**src/rtl/mem_bus_arbiter_pkg.sv**
```systemverilog
// Shared memory-interface types: word/bus request structs, size codes, arbiter FSM enums.
// Latency: n/a (types and constants only).
// Backpressure: n/a.
package mem_bus_arbiter_pkg;

  typedef logic [31:0] word_t;

  // Generic read / write request shapes used by the datapath memory ports.
  typedef struct packed {
    logic  req;
    word_t addr;
  } m_r_t;

  typedef struct packed {
    logic       req;
    logic [1:0] size;
    word_t      addr;
    word_t      wdata;
  } m_w_t;

  // Access size codes carried on bus_size.
  localparam logic [1:0] MSIZE_BYTE = 2'd0;
  localparam logic [1:0] MSIZE_HALF = 2'd1;
  localparam logic [1:0] MSIZE_WORD = 2'd2;

  typedef enum logic [1:0] {
    ARB_IDLE = 2'd0,
    ARB_ADDR = 2'd1,
    ARB_DATA = 2'd2
  } arb_state_t;

  typedef enum logic [1:0] {
    OWN_NONE = 2'd0,
    OWN_INST = 2'd1,
    OWN_DATA = 2'd2
  } arb_owner_t;

  // Request latched at grant time and driven onto the bus until completion.
  typedef struct packed {
    logic       wr;
    logic [1:0] size;
    word_t      addr;
    word_t      wdata;
  } bus_req_t;

endpackage

```
**src/rtl/mem_bus_arbiter.sv**
```systemverilog
// Shares one SRAM-like bus between fetch (inst reads) and memory stage (data rd/wr), one transaction at a time.
// Latency: bus_req the cycle after a request is seen; x_data_ok is combinational with bus_data_ok.
// Backpressure: requesters hold req until their data_ok; a waiting request is held off until the bus is free.
//
// Ports:
//   clk, resetn                         clock, async active-low reset
//   i_req/i_addr -> i_rdata/i_data_ok   fetch port (read-only, word size)
//   d_req/d_wr/d_size/d_addr/d_wdata    memory-stage port
//     -> d_rdata/d_data_ok
//   bus_req/bus_wr/bus_size/bus_addr/bus_wdata -> external bus, driven from the latched request
//   bus_addr_ok/bus_data_ok/bus_rdata   <- external bus handshake and read data
module mem_bus_arbiter
  import mem_bus_arbiter_pkg::*;
#(
  parameter bit DATA_FIRST = 1'b1
) (
  input  logic        clk,
  input  logic        resetn,
  input  logic        i_req,
  input  logic [31:0] i_addr,
  output logic [31:0] i_rdata,
  output logic        i_data_ok,
  input  logic        d_req,
  input  logic        d_wr,
  input  logic [1:0]  d_size,
  input  logic [31:0] d_addr,
  input  logic [31:0] d_wdata,
  output logic [31:0] d_rdata,
  output logic        d_data_ok,
  output logic        bus_req,
  output logic        bus_wr,
  output logic [1:0]  bus_size,
  output logic [31:0] bus_addr,
  output logic [31:0] bus_wdata,
  input  logic        bus_addr_ok,
  input  logic        bus_data_ok,
  input  logic [31:0] bus_rdata
);

  arb_state_t state_q;
  arb_owner_t owner_q;
  bus_req_t   breq_q;

  logic grant_d;
  logic done;

  // Data wins a tie only when DATA_FIRST is set; otherwise it needs fetch idle.
  assign grant_d = d_req & (DATA_FIRST | ~i_req);

  // Transaction completes either on a same-cycle addr_ok+data_ok or on data_ok in DATA.
  assign done = ((state_q == ARB_ADDR) & bus_addr_ok & bus_data_ok) |
                ((state_q == ARB_DATA) & bus_data_ok);

  always_ff @(posedge clk or negedge resetn) begin
    if (!resetn) begin
      state_q <= ARB_IDLE;
      owner_q <= OWN_NONE;
      breq_q  <= '0;
    end else begin
      case (state_q)
        ARB_IDLE: begin
          if (grant_d) begin
            breq_q.wr    <= d_wr;
            breq_q.size  <= d_size;
            breq_q.addr  <= d_addr;
            breq_q.wdata <= d_wdata;
            owner_q      <= OWN_DATA;
            state_q      <= ARB_ADDR;
          end else if (i_req) begin
            // Fetch is always a word read; wdata is irrelevant for reads.
            breq_q.wr    <= 1'b0;
            breq_q.size  <= MSIZE_WORD;
            breq_q.addr  <= i_addr;
            breq_q.wdata <= '0;
            owner_q      <= OWN_INST;
            state_q      <= ARB_ADDR;
          end
        end
        ARB_ADDR: begin
          if (bus_addr_ok) begin
            if (bus_data_ok) begin
              owner_q <= OWN_NONE;
              state_q <= ARB_IDLE;
            end else begin
              state_q <= ARB_DATA;
            end
          end
        end
        ARB_DATA: begin
          if (bus_data_ok) begin
            owner_q <= OWN_NONE;
            state_q <= ARB_IDLE;
          end
        end
        default: begin
          owner_q <= OWN_NONE;
          state_q <= ARB_IDLE;
        end
      endcase
    end
  end

  // Pure decode of registered state, so bus_req cannot glitch.
  assign bus_req   = (state_q == ARB_ADDR);
  assign bus_wr    = breq_q.wr;
  assign bus_size  = breq_q.size;
  assign bus_addr  = breq_q.addr;
  assign bus_wdata = breq_q.wdata;

  assign i_data_ok = done & (owner_q == OWN_INST);
  assign d_data_ok = done & (owner_q == OWN_DATA);
  assign i_rdata   = bus_rdata;
  assign d_rdata   = bus_rdata;

endmodule
```
**config.mk**
```make
export PLATFORM = asap7
export DESIGN_NAME = mem_bus_arbiter
export DESIGN_NICKNAME = d
export VERILOG_FILES = /design/src/rtl/mem_bus_arbiter_pkg.sv /design/src/rtl/mem_bus_arbiter.sv
export SDC_FILE = /design/constraint.sdc
export NUM_CORES = 1
export LEC_CHECK = 0
export ABC_CLOCK_PERIOD_IN_PS = 270
export BUFFER_PORTS_ARGS = -buffer_cell BUFx2_ASAP7_75t_R
export CAP_MARGIN = 40
export CORE_MARGIN = 1
export CORE_UTILIZATION = 46
export CORNER = TC
export CTS_BUF_LIST = BUFx4_ASAP7_75t_R BUFx8_ASAP7_75t_R
export DETAILED_ROUTE_END_ITERATION = 16
export PLACE_DENSITY = 0.92
export SLEW_MARGIN = 15
export SYNTH_ARGS = -nofsm -noshare
export SYNTH_HDL_FRONTEND = slang
export SYNTH_SLANG_ARGS = --single-unit
```
**constraint.sdc**
```tcl
# times in ps, capacitances in fF
create_clock -name clk -period 270 [get_ports clk]
set_clock_uncertainty 10 [all_clocks]
set_input_delay 54 -clock clk [delete_from_list [all_inputs] [get_ports clk]]
set_output_delay 54 -clock clk [all_outputs]
set_load 1 [all_outputs]
```
# After elaboration in Yosys (flattened, before gate mapping)
# Cells that the tools add are included.
# totals
regBits	71
input_bits	137
output_inout_bits	134
elab_cells	36
# classes
n_eq_ne	7
mux	12
bitwise	6
n_reduce_logical	5
# ops
op	n
$mux 67	2
$mux 2	8
$pmux 2 s3	2
$and 1x1->1	5
$eq 2x1->1 const B	2
$eq 2x2->1 const B	2
$reduce_and 2->1	2
$ne 3x3->1 const B	1
$reduce_and 3->1	1
$logic_not 2->1	1
$ne 2x1->1 const B	1
$ne 2x2->1 const B	1
$reduce_bool 2->1	1
$or 1x1->1	1

# Depth between registers and ports, before layout
# logic_depth
word_depth	5
mapped_depth	6
mapped_depth_nobuf	3

# Worst setup path after synthesis
# Ideal clock, no wire load.
# synth_path
kind	reg-to-reg
start	register state_q[1]
end	register breq_q, in the netlist bus_addr[17]
setup_ps	25.8
arrival_ps	206.4
required_time_ps	234.2
slack_ps	27.8
path_stages_with_launch	5
path_buffers	1
synth_period_minus_slack_ps	242.2
path_cell_list	DFFASRHQNx1 -> OA211x2 -> BUFx6f -> OA211x2 -> AOI21x1
# synth_via
elab_chain_len	2
# synth_rtl
element	line	text
from (decl)	mem_bus_arbiter.sv:40	arb_state_t state_q;
from (signal assigned)	mem_bus_arbiter.sv:56	state_q <= ARB_IDLE;
from (signal assigned)	mem_bus_arbiter.sv:68	state_q <= ARB_ADDR;
from (signal assigned)	mem_bus_arbiter.sv:76	state_q <= ARB_ADDR;
$logic_not 2->1	mem_bus_arbiter.sv:60	case (state_q)
$reduce_and 2->1 (no source line)	--	
to (decl)	mem_bus_arbiter.sv:42	bus_req_t breq_q;
# Every way passes these cells.
# A chain may end at the register's enable or synchronous reset.

# Worst setup path after layout
# layout_path
start	register state_q[0]
end	output port i_data_ok
# layout_via
elab_chain_len	5
elab_cells_between_ends	7
classes_between	eq/ne (2); bitwise (5)
# layout_rtl
element	line	text
$eq 2x1->1	mem_bus_arbiter.sv:51	assign done = ((state_q == ARB_ADDR) & bus_addr_ok & bus_data_ok) |
$and 1x1->1 (2 in series)	mem_bus_arbiter.sv:51	
$or 1x1->1 *	mem_bus_arbiter.sv:51	
$and 1x1->1 *	mem_bus_arbiter.sv:110	assign i_data_ok = done & (owner_q == OWN_INST);
to (decl)	mem_bus_arbiter.sv:22	output logic i_data_ok,
# Every way passes the cells marked *; elsewhere a longest branch is shown, timed or not.

==> reports/metrics.csv <==
metric,value,unit
finalMaxSlewViolations,0,
hold_path_class,input port to flop,
drc,0,
clk_path_buf_depth,2,
final_cell_mix,"195 x BUFx2, 104 x INVx1, 71 x DFFASRHQNx1, 71 x TIEHIx1, 36 x OA211x2",
critPathBufInv,3,
cts-root-buf,BUFx4,
fmax,3.23,GHz
period_needed,310,ps
cp_cell_sequence,"BUFx3, BUFx6f, AND2x4, OA211x2, BUFx3",
detail_route.first_pass.iterations,4,
initial_core_util,0.470,
drv_cap,0,
wl_m2,401,um
drive_above_1_share,0.455,
final_cells,730,
htreeDepth,3,
yosys.cell_types.count,21,
violations,setup timing,
grt_max_degree,72,
cp_slowest_cell,DFFASRHQNx1,
worstPathArrival,246,ps
syn-cell-area,55.3,sq um
crit_top_cell,BUFx3,
ys_seq_elements,71,
ios,271,
port_buffers,174,
utilization,0.634,
clk_pin_slew,23,ps
criticalPathCategory,flop to primary output,
p_leak,51.9,nW
hpwl,942,um
critPathTopFamily,flip-flops,
grt_overflow_total,0,
grt_pass1_wl,1.96,mm
n_antenna_cell,0,
hold_slack,2.75,ps
max_slew_margin,0.543,
cp_max_fo,3,
wl,1.39,mm
ir_drop,0.0113,V
layout_commonest_cell,BUFx2,
syn_inst,421,
grt_usage,0.0900,
fin_crit_sh,1.15,
p_per_area,21700,nW/um^2
gp_congestion,0.598,
vias,4593,
power,0.00162,W
nNetsFinal,782,
drt-initial-drc-count,109,
viasPerCell,6.29,
hold_viol_final,0,
end_kind,primary output,
status,finished with violations,
setup_ws,-39.8,ps
slowest_delay,66,ps
fp.dieW,13.0,um
fp.dieH,13.0,um
rsz0062_at_grt,true,
dp_slack,7.11,ps
antenna_left,0,
insertion_delay,62,ps
cp.required,206,ps
placed_cells,664,
start_kind,flop,
design.die.area,168,sq um
finalSetupViolCount,69,
cts_tree,done,
syn_area_per_cell,0.131,sq um
rows,40,
worst_slew_pin_slew,146,ps
grt_pass1_vias,4420,
wl_m4,168,um
dr_wl_m3,687,um
yosys_warnings,1,
core_area,118,sq um
avgRoutedWirePerCell,1.90,um
syn_to_final_growth,35.0,%
numCtsBuffers,9,
seq_area_frac_synth,0.487,
cts_sinks,71,
[where the power goes]
group / leakage (nW) / internal (W) / switching (W)
Clock: 1.65 / 0.0000750 / 0.000113
Sequential: 12.4 / 0.000532 / 0.0000849
Combinational: 37.8 / 0.000444 / 0.000374
[timing repair]
| action | 4_1_cts | 5_1_grt |
|---|---|---|
| gates cloned | 0 | 8 |
| endpoints found under the setup margin | 3 | 67 |
| setup buffers | 7 | 10 |
| hold endpoints to repair | 0 | 25 |
| resized for setup | 11 | 32 |
| pin swaps | 3 | 25 |
| hold buffers | 0 | 25 |
[cell type report]
cell class                 count  area [sq um]
tap                           80          2.33
tie                           71          3.11
fill                         583          43.1
clock inverter                 6         0.437
clock buffer                  10          1.02
multi-input combinational    154          17.0
sequential                    71          26.9
timing repair buffer         232          19.2
inverter                     106          4.67
[worst paths after layout]
kind | start | to | slack, ps | depth (start not counted)
worst min-delay path | d_wdata[6] | bus_wdata[6]$_DFFE_PN0P_ | 3 | 2
worst max-delay path | state_q[0]$_DFFE_PN0P_ | i_data_ok | -40 | 5
worst max register to register | state_q[0]$_DFFE_PN0P_ | bus_addr[2]$_DFFE_PN0P_ | -38 | 10
min in group asynchronous | resetn | bus_addr[29]$_DFFE_PN0P_ | 14 | 3
max in group asynchronous | resetn | bus_addr[11]$_DFFE_PN0P_ | 184 | 3
worst min register to register | bus_addr[8]$_DFFE_PN0P_ | bus_addr[8]$_DFFE_PN0P_ | 48 | 1
[synth_stat cells (all sizes together)]
| library cell | number | area, sq um |
|---|---|---|
| AND2 | 5 | 0.525 |
| AND3 | 1 | 0.0875 |
| AND4 | 2 | 0.219 |
| AO21 | 1 | 0.0875 |
| AO32 | 35 | 4.08 |
| AOI21 | 32 | 3.73 |
| BUF | 89 | 6.94 |
| DFFASRHQN | 71 | 26.9 |
| INV | 106 | 4.64 |
| NAND2 | 34 | 2.97 |
| OA21 | 2 | 0.204 |
| OA211 | 36 | 4.20 |
| OA22 | 1 | 0.146 |
| OAI21 | 3 | 0.350 |
| OR3 | 2 | 0.175 |
| TIEHI | 1 | 0.0437 |
[sequential cells by signal (all words and copies together), names as in the netlist]
register and cells:
bus_size 2, bus_wr 1, owner_q 2, bus_wdata 32, bus_addr 32, state_q 2
[per-layer routing]
metal	GRT usage	part of all wire	up-vias
M1	-	-	1671
M2	0.170	0.29	2342
M3	0.183	0.50	358
M4	0.0378	0.12	181
M5	0.0489	0.087	41
M6	0.00824	0.0072	0
M7	0	0	-
[kinds of logic (layout without fill, tap and decap cells)]
family                 Yosys count  in the layout  share of synthesized area
buffers and inverters          195            354                      0.209
AO/OA/AOI/OAI                  110            110                      0.231
flip-flops                      71             71                      0.487
AND/OR/NAND/NOR                 44             44                     0.0720
other                            1             71                   0.000791
[stage by stage]
| stage | setup TNS (ps) | area, sq um |
|---|---|---|
| 2_1_floorplan | 0 | 58.4 |
| 3_3_place_gp | 0 | 67.4 |
| 3_5_place_dp | 0 | 67.4 |
| 4_1_cts | -158 | 69.8 |
| 5_1_grt | -2102 | 74.7 |
| 6_report | -1747 | 74.7 |
Note: power is estimated with default switching activity, not from simulation.
